`config.mk`:
```
export PLATFORM = ihp-sg13g2
export DESIGN_NAME = bit_count_seq
export DESIGN_NICKNAME = d
export VERILOG_FILES = /design/src/rtl/bit_count_pkg.sv /design/src/rtl/popcount_slice.sv /design/src/rtl/bit_count_seq.sv
export SDC_FILE = /design/constraint.sdc
export NUM_CORES = 1
export LEC_CHECK = 0
export BUFFER_PORTS_ARGS = -buffer_cell sg13g2_buf_2
export CORE_ASPECT_RATIO = 1.2
export CORE_MARGIN = 20
export CORE_UTILIZATION = 25
export CTS_CLUSTER_DIAMETER = 50
export DETAILED_ROUTE_END_ITERATION = 6
export PLACE_DENSITY = 0.51
export SLEW_MARGIN = 0
export SYNTH_ARGS = -nofsm -noshare
export SYNTH_HDL_FRONTEND = slang
export SYNTH_SLANG_ARGS = --single-unit
```
`constraint.sdc`:
```
create_clock -name i_clk -period 1.18 [get_ports i_clk]
set_clock_uncertainty 0.1 [all_clocks]
set_input_delay 0.118 -clock i_clk [delete_from_list [all_inputs] [get_ports i_clk]]
set_output_delay 0.118 -clock i_clk [all_outputs]
set_load 0.1 [all_outputs]
```
`src/rtl/bit_count_pkg.sv`:
```
// Shared types and helpers for the sequential bit-count engine.
// Instantiating blocks use res_width() to size the result bus they connect
// to bit_count_seq, so both sides agree on the count width.
package bit_count_pkg;

    // Operation phases of the counter.
    typedef enum logic [1:0] {
        S_IDLE = 2'b00,
        S_RUN  = 2'b01,
        S_DONE = 2'b10
    } bc_state_t;

    // Width needed to hold a count of 0..data_w ones.
    function automatic int res_width(input int data_w);
        return $clog2(data_w + 1);
    endfunction

endpackage : bit_count_pkg

```
`src/rtl/popcount_slice.sv`:
```
// Combinational ones-count of a narrow slice.
// The count is produced directly at OUT_W bits so the caller can add it to
// its accumulator without any further extension.
module popcount_slice #(
    parameter int W     = 1,
    parameter int OUT_W = 4
) (
    input  logic [W-1:0]     i_slice,
    output logic [OUT_W-1:0] o_count
);

    logic [OUT_W-1:0] w_acc;

    // Sum the slice bits one at a time, each zero-extended to OUT_W.
    always_comb begin
        w_acc = '0;
        for (int i = 0; i < W; i++) begin
            w_acc = w_acc + OUT_W'(i_slice[i]);
        end
    end

    assign o_count = w_acc;

endmodule : popcount_slice

```
`src/rtl/bit_count_seq.sv`:
```
// Sequential population counter.
//
// A word is captured on a level start request, optionally inverted so that
// zeros are counted instead of ones, then shifted right BITS_PER_CYCLE bits
// per clock while the ones in the bottom slice are accumulated. The run ends
// as soon as the remaining shifted word is all zero, so short operands finish
// early. The result is held with done until start is released.
//
//   state  | meaning
//   -------+---------------------------------------------------------------
//   S_IDLE | waiting for start; result holds the last completed count
//   S_RUN  | consuming one slice of the shift register per clock
//   S_DONE | result valid; waiting for start to drop
//
// Any other state encoding falls back to S_IDLE with both status flags low.
module bit_count_seq
    import bit_count_pkg::*;
#(
    parameter int DATA_W         = 8,
    parameter int BITS_PER_CYCLE = 1,
    parameter int RES_W          = res_width(DATA_W)
) (
    input  logic              i_clk,
    input  logic              i_reset,
    input  logic              i_start,
    input  logic              i_count_zeros,
    input  logic [DATA_W-1:0] i_data_in,
    output logic              o_busy,
    output logic              o_done,
    output logic [RES_W-1:0]  o_result
);

    // Reject parameter sets that cannot produce a whole number of slices
    // or whose result bus is not the derived width.
    generate
        if (DATA_W < 1) begin : g_bad_data_w
            $error("bit_count_seq: DATA_W must be at least 1");
        end
        if (BITS_PER_CYCLE < 1) begin : g_bad_bpc
            $error("bit_count_seq: BITS_PER_CYCLE must be at least 1");
        end
        else if ((DATA_W % BITS_PER_CYCLE) != 0) begin : g_bad_div
            $error("bit_count_seq: BITS_PER_CYCLE must divide DATA_W");
        end
        if (RES_W != res_width(DATA_W)) begin : g_bad_res_w
            $error("bit_count_seq: RES_W is derived and must not be overridden");
        end
    endgenerate

    bc_state_t          r_state;
    bc_state_t          w_state_nxt;
    logic [DATA_W-1:0]  r_sreg;
    logic [RES_W-1:0]   r_result;

    logic [DATA_W-1:0]  w_load_word;
    logic [DATA_W-1:0]  w_sreg_shr;
    logic               w_sreg_last;
    logic [RES_W-1:0]   w_slice_cnt;
    logic [RES_W-1:0]   w_result_sum;

    // Operand as it enters the shift register: inverting it turns a
    // zero-count into a plain ones-count for the rest of the datapath.
    assign w_load_word  = i_count_zeros ? ~i_data_in : i_data_in;

    // What the shift register becomes after this cycle's slice is consumed;
    // once it is empty there is nothing left to count.
    assign w_sreg_shr   = r_sreg >> BITS_PER_CYCLE;
    assign w_sreg_last  = (w_sreg_shr == '0);

    popcount_slice #(
        .W     (BITS_PER_CYCLE),
        .OUT_W (RES_W)
    ) u_popcount_slice (
        .i_slice (r_sreg[BITS_PER_CYCLE-1:0]),
        .o_count (w_slice_cnt)
    );

    // Cannot overflow: the sum of all slices is at most DATA_W.
    assign w_result_sum = r_result + w_slice_cnt;

    // State register plus the shift register and accumulator it steers.
    always_ff @(posedge i_clk) begin
        if (i_reset) begin
            r_state  <= S_IDLE;
            r_sreg   <= '0;
            r_result <= '0;
        end
        else begin
            r_state <= w_state_nxt;
            case (r_state)
                S_IDLE: begin
                    if (i_start) begin
                        r_sreg   <= w_load_word;
                        r_result <= '0;
                    end
                end
                S_RUN: begin
                    r_sreg   <= w_sreg_shr;
                    r_result <= w_result_sum;
                end
                default: begin
                    // S_DONE and stray encodings keep the datapath frozen so
                    // the count stays readable after the operation.
                end
            endcase
        end
    end

    // Next-state decode.
    always_comb begin
        w_state_nxt = S_IDLE;
        case (r_state)
            S_IDLE: w_state_nxt = i_start     ? S_RUN  : S_IDLE;
            S_RUN:  w_state_nxt = w_sreg_last ? S_DONE : S_RUN;
            S_DONE: w_state_nxt = i_start     ? S_DONE : S_IDLE;
            default: w_state_nxt = S_IDLE;
        endcase
    end

    // Moore status flags decoded from the state register only.
    always_comb begin
        o_busy = 1'b0;
        o_done = 1'b0;
        case (r_state)
            S_RUN:   o_busy = 1'b1;
            S_DONE:  o_done = 1'b1;
            default: begin
                o_busy = 1'b0;
                o_done = 1'b0;
            end
        endcase
    end

    assign o_result = r_result;

endmodule : bit_count_seq

```
# == Yosys cells after proc, flatten, opt, wreduce, memory -nomap -nowiden ==
# Index checks and enable logic that the tools add are counted.
# word_totals
regBits,14
latch_bits,0
ramBits,0
mem_bits_ro,0
in_bits,12
output_inout_bits,6
wordCells,23
n_memories,0
# classes
n_addsub,1
multipliers,0
div_mod_pow,0
order_cmp,0
eq_ne,3
n_shift,0
n_mux,11
bitwise_logic,1
reduce_logical,4
# op_table
op,n
two-way mux 8 bit,2
one-hot mux 8 bit (2 select lines),1
zero test 8 bit,1
NOT 8 bit,1
one-hot mux 4 bit (2 select lines),1
one-hot mux 2 bit (3 select lines),1
adder 4 x 1 -> 4 bit,1
two-way mux 2 bit,2
two-way mux 4 bit,1
two-way mux 1 bit,3
== test 2 x 1 -> 1 bit (second input constant),1
== test 2 bit (second input constant),1
zero test 2 bit,1
!= test 2 bit (second input constant),1
AND reduction 2 bit,1
nonzero test 2 bit,1

# == Depth between registers and ports, before layout ==
# Gate-level depths: netlist (run 1).
# depth
ltp_word,4
mapped_depth,5
mapped_depth_nobuf,4

# == By module ==
# A second synthesis (run 1) with hierarchy kept.
# unflattened
hier_cells,113
area_unflattened_um2,1723.3
# by_module_without_submodules
mod,n_inst,cells_per_inst,area_each_um2,seq_area_each_um2
bit_count_seq,1,108,1687.0,685.8
popcount_slice,1,5,36.3,0.0

# == Worst setup path after synthesis (run 1) ==
# OpenSTA, ideal clock, no wires.
# synth_timing
path_type,reg2reg
start,"register r_result[0], in the netlist o_result[0]"
end,"register r_result[3], in the netlist o_result[3]"
setup_ns,0.121
t_arrival_ns,1.008
required_ns,0.959
setup_slack_ns,-0.049
path_stages_with_launch,5
n_path_buf,0
period_less_slack_ns,1.229
path_cell_list,dfrbpq_1 -> nand3_1 -> nor3_2 -> mux2_1 -> nor2_1
# synth_via
elab_chain_cells,2
# synth_lines
item,line_no,rtl
"start, declared",bit_count_seq.sv:53,logic [RES_W-1:0] r_result;
"start signal, assigned",bit_count_seq.sv:99,r_result <= w_result_sum;
adder 4 x 1 -> 4 bit,bit_count_seq.sv:79,assign w_result_sum = r_result + w_slice_cnt;
one-hot mux 4 bit (2 select lines),bit_count_seq.sv:90,case (r_state)
# Every way passes these cells.
# A chain may end at the register's enable or synchronous reset.

# == Worst setup path in the final report (run 1) ==
# layout_timing
start,register r_state[1]
end,output port o_done
# layout_via
elab_chain_cells,2
# layout_lines
item,line_no,rtl
"start, declared",bit_count_seq.sv:50,bc_state_t r_state;
"start signal, assigned",bit_count_seq.sv:89,r_state <= w_state_nxt;
== test 2 bit,bit_count_seq.sv:124,case (r_state)
two-way mux 1 bit,bit_count_seq.sv:124,
"end, declared",bit_count_seq.sv:29,"output logic o_done,"
# Every way passes these cells.

==> results.cfg, run 1 <==
[placed_design]
dp.cells = 116
hpwl_um = 2190
port_buffers = 17
gp_congestion = 0.512

[timing]
hold_violations = 0
drv_fanout = 0
layout_worst_path_cycle_share_pct = 92.9
rsz0062_at_grt = false
slew_viol_final = 0
totalNegativeSetupSlack_ns = 0
worst_pin_slew_ns = 0.218
fmax_ghz = 0.912
fin_crit_ns = 1.10
relSlewSlack_pct = 91.3
setup_violations = 0

[layout]
fin_nets = 133
final_cell_mix = 16 x buf_2, 15 x nand2_1, 14 x tiehi
final_common_cell = buf_2
stdcell_count = 120
nFillCells = 373
drive_gt1_share_pct = 25.0
n_antenna_cell = 0
area_delta_synth_final_pct = 20.5

[global_route]
antenna_found_initial = 0
grt_usage_pct = 2.83
grt_pass1_vias = 694
grt_max_degree = 9
grt_first_pass_wirelength_um = 4270
grt_overflow = 0

[pwr]
comb_power_share_pct = 15.3
ir_worst_vdd_uv = 3820
switchingPower_uw = 237
p_int_uw = 858
p_sw_share_pct = 21.7
leakage_nw = 238
power_frac_seq_pct = 65.8
clkPwrFrac_pct = 19.0
p_total_mw = 1.10
power.density_nw_per_um2 = 637

[logic_synthesis]
yosysUniqueCellTypes = 25
ys_seq_elements = 14
syn_inst = 87
yosys.area.top_type = dfrbpq_1
synth_top_area_share_pct = 48.0
synth_area_leaders = dfrbpq_1 48%, nand2_1 7.6%, xor2_1 7.1%, a22oi_1 6.1%, nor2_1 4.6%
syn_area_um2 = 1430
yosysSeqAreaShare_pct = 48.0
ys_warn_count = 1
synth.avg_cell_area_um2 = 16.4

[detailed_routing]
drc = 0
postRouteAntennaNets = 0
drtIter0Drc = 21
num_vias = 642
viasPerCell = 5.35
wire_per_inst_um = 22.1
first_pass_iters = 4
wl_um = 2650

[worst_setup_path]
timing_worst_setup_path_type = flip-flop to output pin
crit_chain = inv_1 > nor2_1 > buf_4
cp_slowest_cell = dfrbpq_1
arrival_ns = 0.88
start_kind = flip-flop
cp_max_fo = 7
cp.required_ns = 0.96
reg2reg_slack_ns = 0.19
cp-end-kind = output pin
cpPeakStageDelay_ns = 0.27

[cts]
clk_latency_ns = 0.18
cts_tree = built
cts_buffers = 3
cts_max_level = 1
post-cts-setup-buffers = 0
clk_pin_slew_ns = 0.05
cts_buffer_depth = 2
root_buffer = buf_4
cts.sinks = 14

[die]
nWellTaps = 0
row_count = 21
dieArea_um2 = 13400
ios = 18
fp.dieH_um = 123
fp.coreArea_um2 = 5450
dieWidth_um = 109
floorplan.initialDensity_pct = 26.2

[min_path]
hp-class = input pin to flip-flop

[flow_run]
maxCapViolations = 0

[outcome]
status = completed
cell usage after synthesis:
cell type,n
a21oi_1,2
a21oi_2,1
a221oi_1,1
a22oi_1,8
and4_1,1
buf_2,1
buf_4,1
dfrbpq_1,14
inv_1,5
mux2_1,2
nand2_1,15
nand2b_1,1
nand2b_2,3
nand3_1,1
nor2_1,9
nor2_2,1
nor2b_1,1
nor3_1,2
nor3_2,2
nor4_2,1
o21ai_1,5
or2_1,1
tiehi,1
xnor2_1,1
xor2_1,7
sequential cells by signal, summed over array words and instances, names as in the netlist:
register  count
o_result      4
r_sreg        8
r_state       2
path summary, 6_finish.rpt:
kind / from / to / cells past startpoint
setup / recovery: r_state[1]$_SDFF_PP0_ / o_done / 3
hold / removal: i_reset / o_result[3]$_SDFFE_PP0P_ / 2
setup reg to reg: r_state[1]$_SDFF_PP0_ / o_result[3]$_SDFFE_PP0P_ / 4
hold reg to reg: r_sreg[5]$_SDFFE_PP0P_ / r_sreg[5]$_SDFFE_PP0P_ / 2
area by class of cell:
cell class	instances	area, um2	area share (%)
flip-flops and latches	14	689	40.1
clock buffers	4	50.8	2.95
tie cells	14	102	5.91
repair buffers	18	167	9.70
inverters	5	27.2	1.58
multi-input cells	65	684	39.8
cells by family after synthesis:
kind of cell              synth area share [%]
muxes                                     2.54
AOI/OAI and AO/OA                         12.6
buffers and inverters                     3.56
and+or+nand+nor                           24.7
other                                    0.508
xor gates and xnor gates                  8.13
DFF                                       48.0
worst max-delay path: cells and delay by family (launching register included):
| family | cells | cell delay [ns] |
|---|---|---|
| buf+inv | 2 | 0.33 |
| flops | 1 | 0.27 |
| simple gates | 1 | 0.11 |
power by group through the flow:
stage | logic [mW] | clock network [mW] | registers [mW]
detailed placement | 0.167 | 0 | 0.730
floorplan | 0.122 | 0 | 0.726
finish | 0.167 | 0.208 | 0.721
global placement | 0.165 | 0 | 0.729
CTS | 0.167 | 0.215 | 0.720
global route | 0.185 | 0.227 | 0.723
per-layer routing:
metal	wire length (um)	vias to the layer above	GRT usage, %	share of wire, %
Metal2	1450	275	6.95	55
Metal3	1180	8	4.62	44
Metal5	0	-	0	0
Metal4	24	0	0	0.91
Metal1	-	359	-	-
stage by stage:
stage	hold WS, ns	util, %	setup slack [ns]	instance area, um2
global route	0.0310	31.6	0.0339	1720
detailed placement	0.190	30.5	0.203	1660
finish	0.0203	31.6	0.0834	1720
floorplan	0.172	-	0.0125	1530
CTS	0.0198	31.5	0.0372	1710
global placement	0.183	30.5	0.200	1660
what timing repair did:
action	CTS	global route
hold buffers	0	0
setup endpoints to repair	0	1
gates resized for setup	0	1
No activity file was read; power rests on OpenSTA's default activity.
==> run 2, diff against run 1 <==
Settings changed: SETUP_SLACK_MARGIN set to 0.15.
==> run 2 against run 1 <==
Against the previous run:
- wire length fell by 3.4%
- combinational power rose by 5%
- sequential power barely moved
- critical path type unchanged
==> results.cfg, run 2 (same netlist as run 1, synthesis figures left out) <==
[pwr]
ir_worst_vdd_uv = 3870
power.density_nw_per_um2 = 630
p_total_mw = 1.10
leakage_nw = 237

[cts]
cts.sinks = 14
cts_buffer_depth = 2
cts_tree = built
cts_buffers = 3
clk_pin_slew_ns = 0.05
cts_max_level = 1
hold_buffers = 0
root_buffer = buf_4
clk_latency_ns = 0.18

[worst_setup_path]
cpPeakStageDelay_ns = 0.23
start_kind = flip-flop
arrival_ns = 0.74
cp-end-kind = output pin
cp_top_family = flip-flops
crit_chain = nand2b_2 > inv_1 > buf_8
cp_max_fo = 7
cp.required_ns = 0.96
path_buf_inv = 2
cp_slowest_cell = dfrbpq_2
timing_worst_setup_path_type = flip-flop to output pin

[global_route]
grt_overflow = 0
antenna_found_initial = 0
grt_max_degree = 9
grt_pass1_vias = 667
grt_usage_pct = 2.82
grt_first_pass_wirelength_um = 4170

[placed_design]
hpwl_um = 2080
dpl_cell_area_um2 = 1670
port_buffers = 17
dpl_worst_slack_ns = 0.193
gp_congestion = 0.496
dp.cells = 116

[die]
fp.dieH_um = 123
fp.coreArea_um2 = 5450
nWellTaps = 0
row_count = 21
dieWidth_um = 109
floorplan.initialDensity_pct = 26.2
ios = 18
dieArea_um2 = 13400

[detailed_routing]
wire_per_inst_um = 21.1
postRouteAntennaNets = 0
wl_um = 2560
first_pass_iters = 4
viasPerCell = 5.30
drtIter0Drc = 26
num_vias = 641
drc = 0

[timing]
rsz0062_at_grt = true
final.setup.worst_slack_ns = 0.220
layout_worst_path_cycle_share_pct = 81.3
fmax_ghz = 1.04
drv_fanout = 0
worst_pin_slew_ns = 0.216
slew_viol_final = 0
totalNegativeSetupSlack_ns = 0
whs_ns = 0.0295
hold_violations = 0
fin_crit_ns = 0.960
relSlewSlack_pct = 91.4
setup_violations = 0

[layout]
fin_area_um2 = 1750
largest_reg_flops = 8
area_delta_synth_final_pct = 22.6
final_cell_mix = 15 x nand2_1, 15 x buf_2, 14 x tiehi
stdcell_count = 121
drive_gt1_share_pct = 28.1
fin_nets = 134
n_antenna_cell = 0
top_register = r_sreg
utilization_pct = 32.1

[min_path]
hp-class = input pin to flip-flop

[outcome]
status = completed

[flow_run]
maxCapViolations = 0
==> run 2: final timing paths <==
kind                                from                       end  slack, ns  cells past startpoint
setup / recovery   r_state[1]$_SDFF_PP0_                    o_busy       0.22                      3
hold / removal                   i_reset     r_state[1]$_SDFF_PP0_       0.03                      2
setup reg to reg   r_state[1]$_SDFF_PP0_  o_result[3]$_SDFFE_PP0P_       0.23                      4
hold reg to reg   r_sreg[5]$_SDFFE_PP0P_    r_sreg[5]$_SDFFE_PP0P_       0.20                      2
==> run 2: layer usage <==
layer | up-vias | track usage [%] | wire [um]
Metal1 | 360 | - | -
Metal2 | 273 | 7.20 | 1430
Metal3 | 8 | 4.41 | 1080
Metal4 | 0 | 0 | 51
Metal5 | - | 0 | 0
==> run 2: power breakdown <==
part | internal [mW] | switching, mW
Clock | 0.103 | 0.0991
Combinational | 0.0716 | 0.105
Sequential | 0.695 | 0.0280
==> run 2: worst reg2reg max path, stage by stage (launching register included) <==
cell      delay [ns]
dfrbpq_2        0.23
nand2b_2        0.16
nor3_2          0.12
mux2_1          0.18
nor2_1          0.05
==> run 2: final cells by class <==
class / count / area (um2)
Inverter: 5 / 29.0
Multi-Input combinational cell: 65 / 688
Tie cell: 14 / 102
Timing Repair Buffer: 19 / 189
Sequential cell: 14 / 693
Clock buffer: 4 / 50.8
Fill cell: 370 / 3700
==> run 2: repair_timing <==
item / CTS / global route
pin swaps: 0 / 1
cloned: 0 / 0
endpoints found under the setup margin: 2 / 5
setup buffers: 1 / 0
resized for setup: 4 / 2
==> run 3, diff against run 2 <==
Settings changed: PLACE_DENSITY 0.51 to 0.53.
Clock period 1.18 ns to 0.85 ns, I/O delays scaled along.
==> run 3 against run 2 <==
Against the previous run:
- the flow now finishes with violations (negative setup slack)
- clock power is 39% higher
- critical path depth up 1
- sequential power increased by 38%
- clock-buffer cell count is the same
- global-route usage is 0.34 points higher
- power up 53%
- sequential share of layout area is 8.9 points lower
- cell count is 20% higher
- setup slack worse by 0.33 ns
- die area is the same
- first-iteration DRC count up 73%
- combinational power increased by 130%
==> results.cfg, run 3 (same netlist as run 1, synthesis figures left out) <==
[outcome]
status = complete, but fails checks
violations = negative setup slack

[detailed_routing]
viasPerCell = 5.26
wl_um = 2910
num_vias = 763
drtIter0Drc = 45
drc = 0
postRouteAntennaNets = 0
wire_per_inst_um = 20.1
first_pass_iters = 4

[timing]
final.setup.worst_slack_ns = -0.114
rsz0062_at_grt = true
worst_pin_slew_ns = 0.167
fmax_ghz = 1.04
fin_crit_ns = 0.964
layout_worst_path_cycle_share_pct = 113
drv_fanout = 0
relSlewSlack_pct = 93.3
hold_violations = 0
setup_violations = 13
slew_viol_final = 0
whs_ns = 0.0554

[cts]
cts_buffer_depth = 2
cts.sinks = 14
cts_max_level = 1
cts_tree = built
root_buffer = buf_4
clk_pin_slew_ns = 0.05
cts_buffers = 3
clk_latency_ns = 0.18

[layout]
stdcell_count = 145
final_common_cell = buf_1
area_delta_synth_final_pct = 60.1
fin_nets = 158
n_antenna_cell = 0
utilization_pct = 42.0
top_register = r_sreg
final_cell_mix = 15 x buf_1, 14 x buf_2, 14 x tiehi
drive_gt1_share_pct = 40.0
largest_reg_flops = 8

[global_route]
grt_max_degree = 9
grt_overflow = 0
grt_usage_pct = 3.15
busiest_layer = Metal2
grtUsagemetal2_pct = 8.02
grtUsagemetal3_pct = 4.97
grt_first_pass_wirelength_um = 4670
metal4_usage_pct = 0
grt_pass1_vias = 797
antenna_found_initial = 0

[worst_setup_path]
cp.required_ns = 0.81
crit_chain = nand2b_2 > nor3_2 > mux2_1 > nor2_2
cp_top_family = simple AND/OR/NAND/NOR gates
cp_max_fo = 4
start_kind = flip-flop
cp-end-kind = flip-flop
cpPeakStageDelay_ns = 0.21
path_buf_inv = 0
arrival_ns = 0.93
timing_worst_setup_path_type = flip-flop to flip-flop
cp_slowest_cell = dfrbpq_2

[placed_design]
hpwl_um = 2190
dpl_worst_slack_ns = -0.0492
dp.cells = 129
gp_congestion = 0.506
port_buffers = 17

[die]
fp.coreArea_um2 = 5450
row_count = 21
fp.dieH_um = 123
dieWidth_um = 109
floorplan.initialDensity_pct = 26.2
dieArea_um2 = 13400
nWellTaps = 0
ios = 18

[pwr]
p_total_mw = 1.69
ir_worst_vdd_uv = 9350
power.density_nw_per_um2 = 738
leakage_nw = 216

[min_path]
hp-class = input pin to flip-flop

[flow_run]
maxCapViolations = 0
==> run 3: cell count changes in the layout (fill, tap and decap cells not counted), moves of 2 or more <==
cell	previous run	this run
nor2_1	8	5
buf_1	3	15
nand2_2	0	3
nor2_2	2	5
buf_16	0	4
dfrbpq_2	4	9
inv_8	0	2
dfrbpq_1	10	5
nand2_1	15	12
buf_8	1	10
==> run 3: worst reg2reg max path: stages (launching register included) <==
cell	delay (ns)
dfrbpq_2	0.21
nand2b_2	0.15
nor3_2	0.15
mux2_1	0.20
nor2_2	0.05
==> run 3: power by group <==
part	internal, mW	switching (mW)	total [mW]
registers	0.969	0.0262	0.995
logic	0.211	0.199	0.410
clock network	0.144	0.138	0.282
==> run 3: final timing paths <==
kind,cells past startpoint,slack (ns),from,end
min reg2reg,2,0.20,r_sreg[1]$_SDFFE_PP0P_,r_sreg[1]$_SDFFE_PP0P_
max reg2reg,4,-0.11,r_state[1]$_SDFF_PP0_,o_result[3]$_SDFFE_PP0P_
max,4,-0.11,r_state[1]$_SDFF_PP0_,o_result[3]$_SDFFE_PP0P_
min,4,0.06,i_data_in[4],r_sreg[4]$_SDFFE_PP0P_
==> run 3: layer usage <==
layer / wire [um] / part of all wire [%] / up-vias
Metal4: 55 / 1.9 / 0
Metal2: 1600 / 55 / 338
Metal1: - / - / 409
Metal5: 0 / 0 / -
Metal3: 1250 / 43 / 16
==> run 3: cell type report <==
class / count / area, um2
Inverter: 5 / 52.6
Clock buffer: 4 / 50.8
Sequential cell: 14 / 702
Timing Repair Buffer: 43 / 662
Fill cell: 343 / 3160
Tie cell: 14 / 102
Multi-Input combinational cell: 65 / 717
==> run 3: timing repair <==
| item | 4_1_cts | 5_1_grt |
|---|---|---|
| hold buffers | 1 | 0 |
| setup endpoints to repair | 20 | 20 |
| setup buffers | 8 | 3 |
| gates resized for setup | 30 | 5 |
| gates cloned | 0 | 0 |
| pin swaps | 11 | 8 |
| endpoints found under the hold margin | 2 | 0 |
==> run 3: per-stage QoR <==
step / setup TNS (ns) / area (um2)
after floorplan: -0.334 / 1560
after detailed placement: -0.286 / 1860
final: -0.622 / 2290
after global routing: -1.27 / 2290
after global placement: -0.166 / 1860
after CTS: -0.596 / 2240
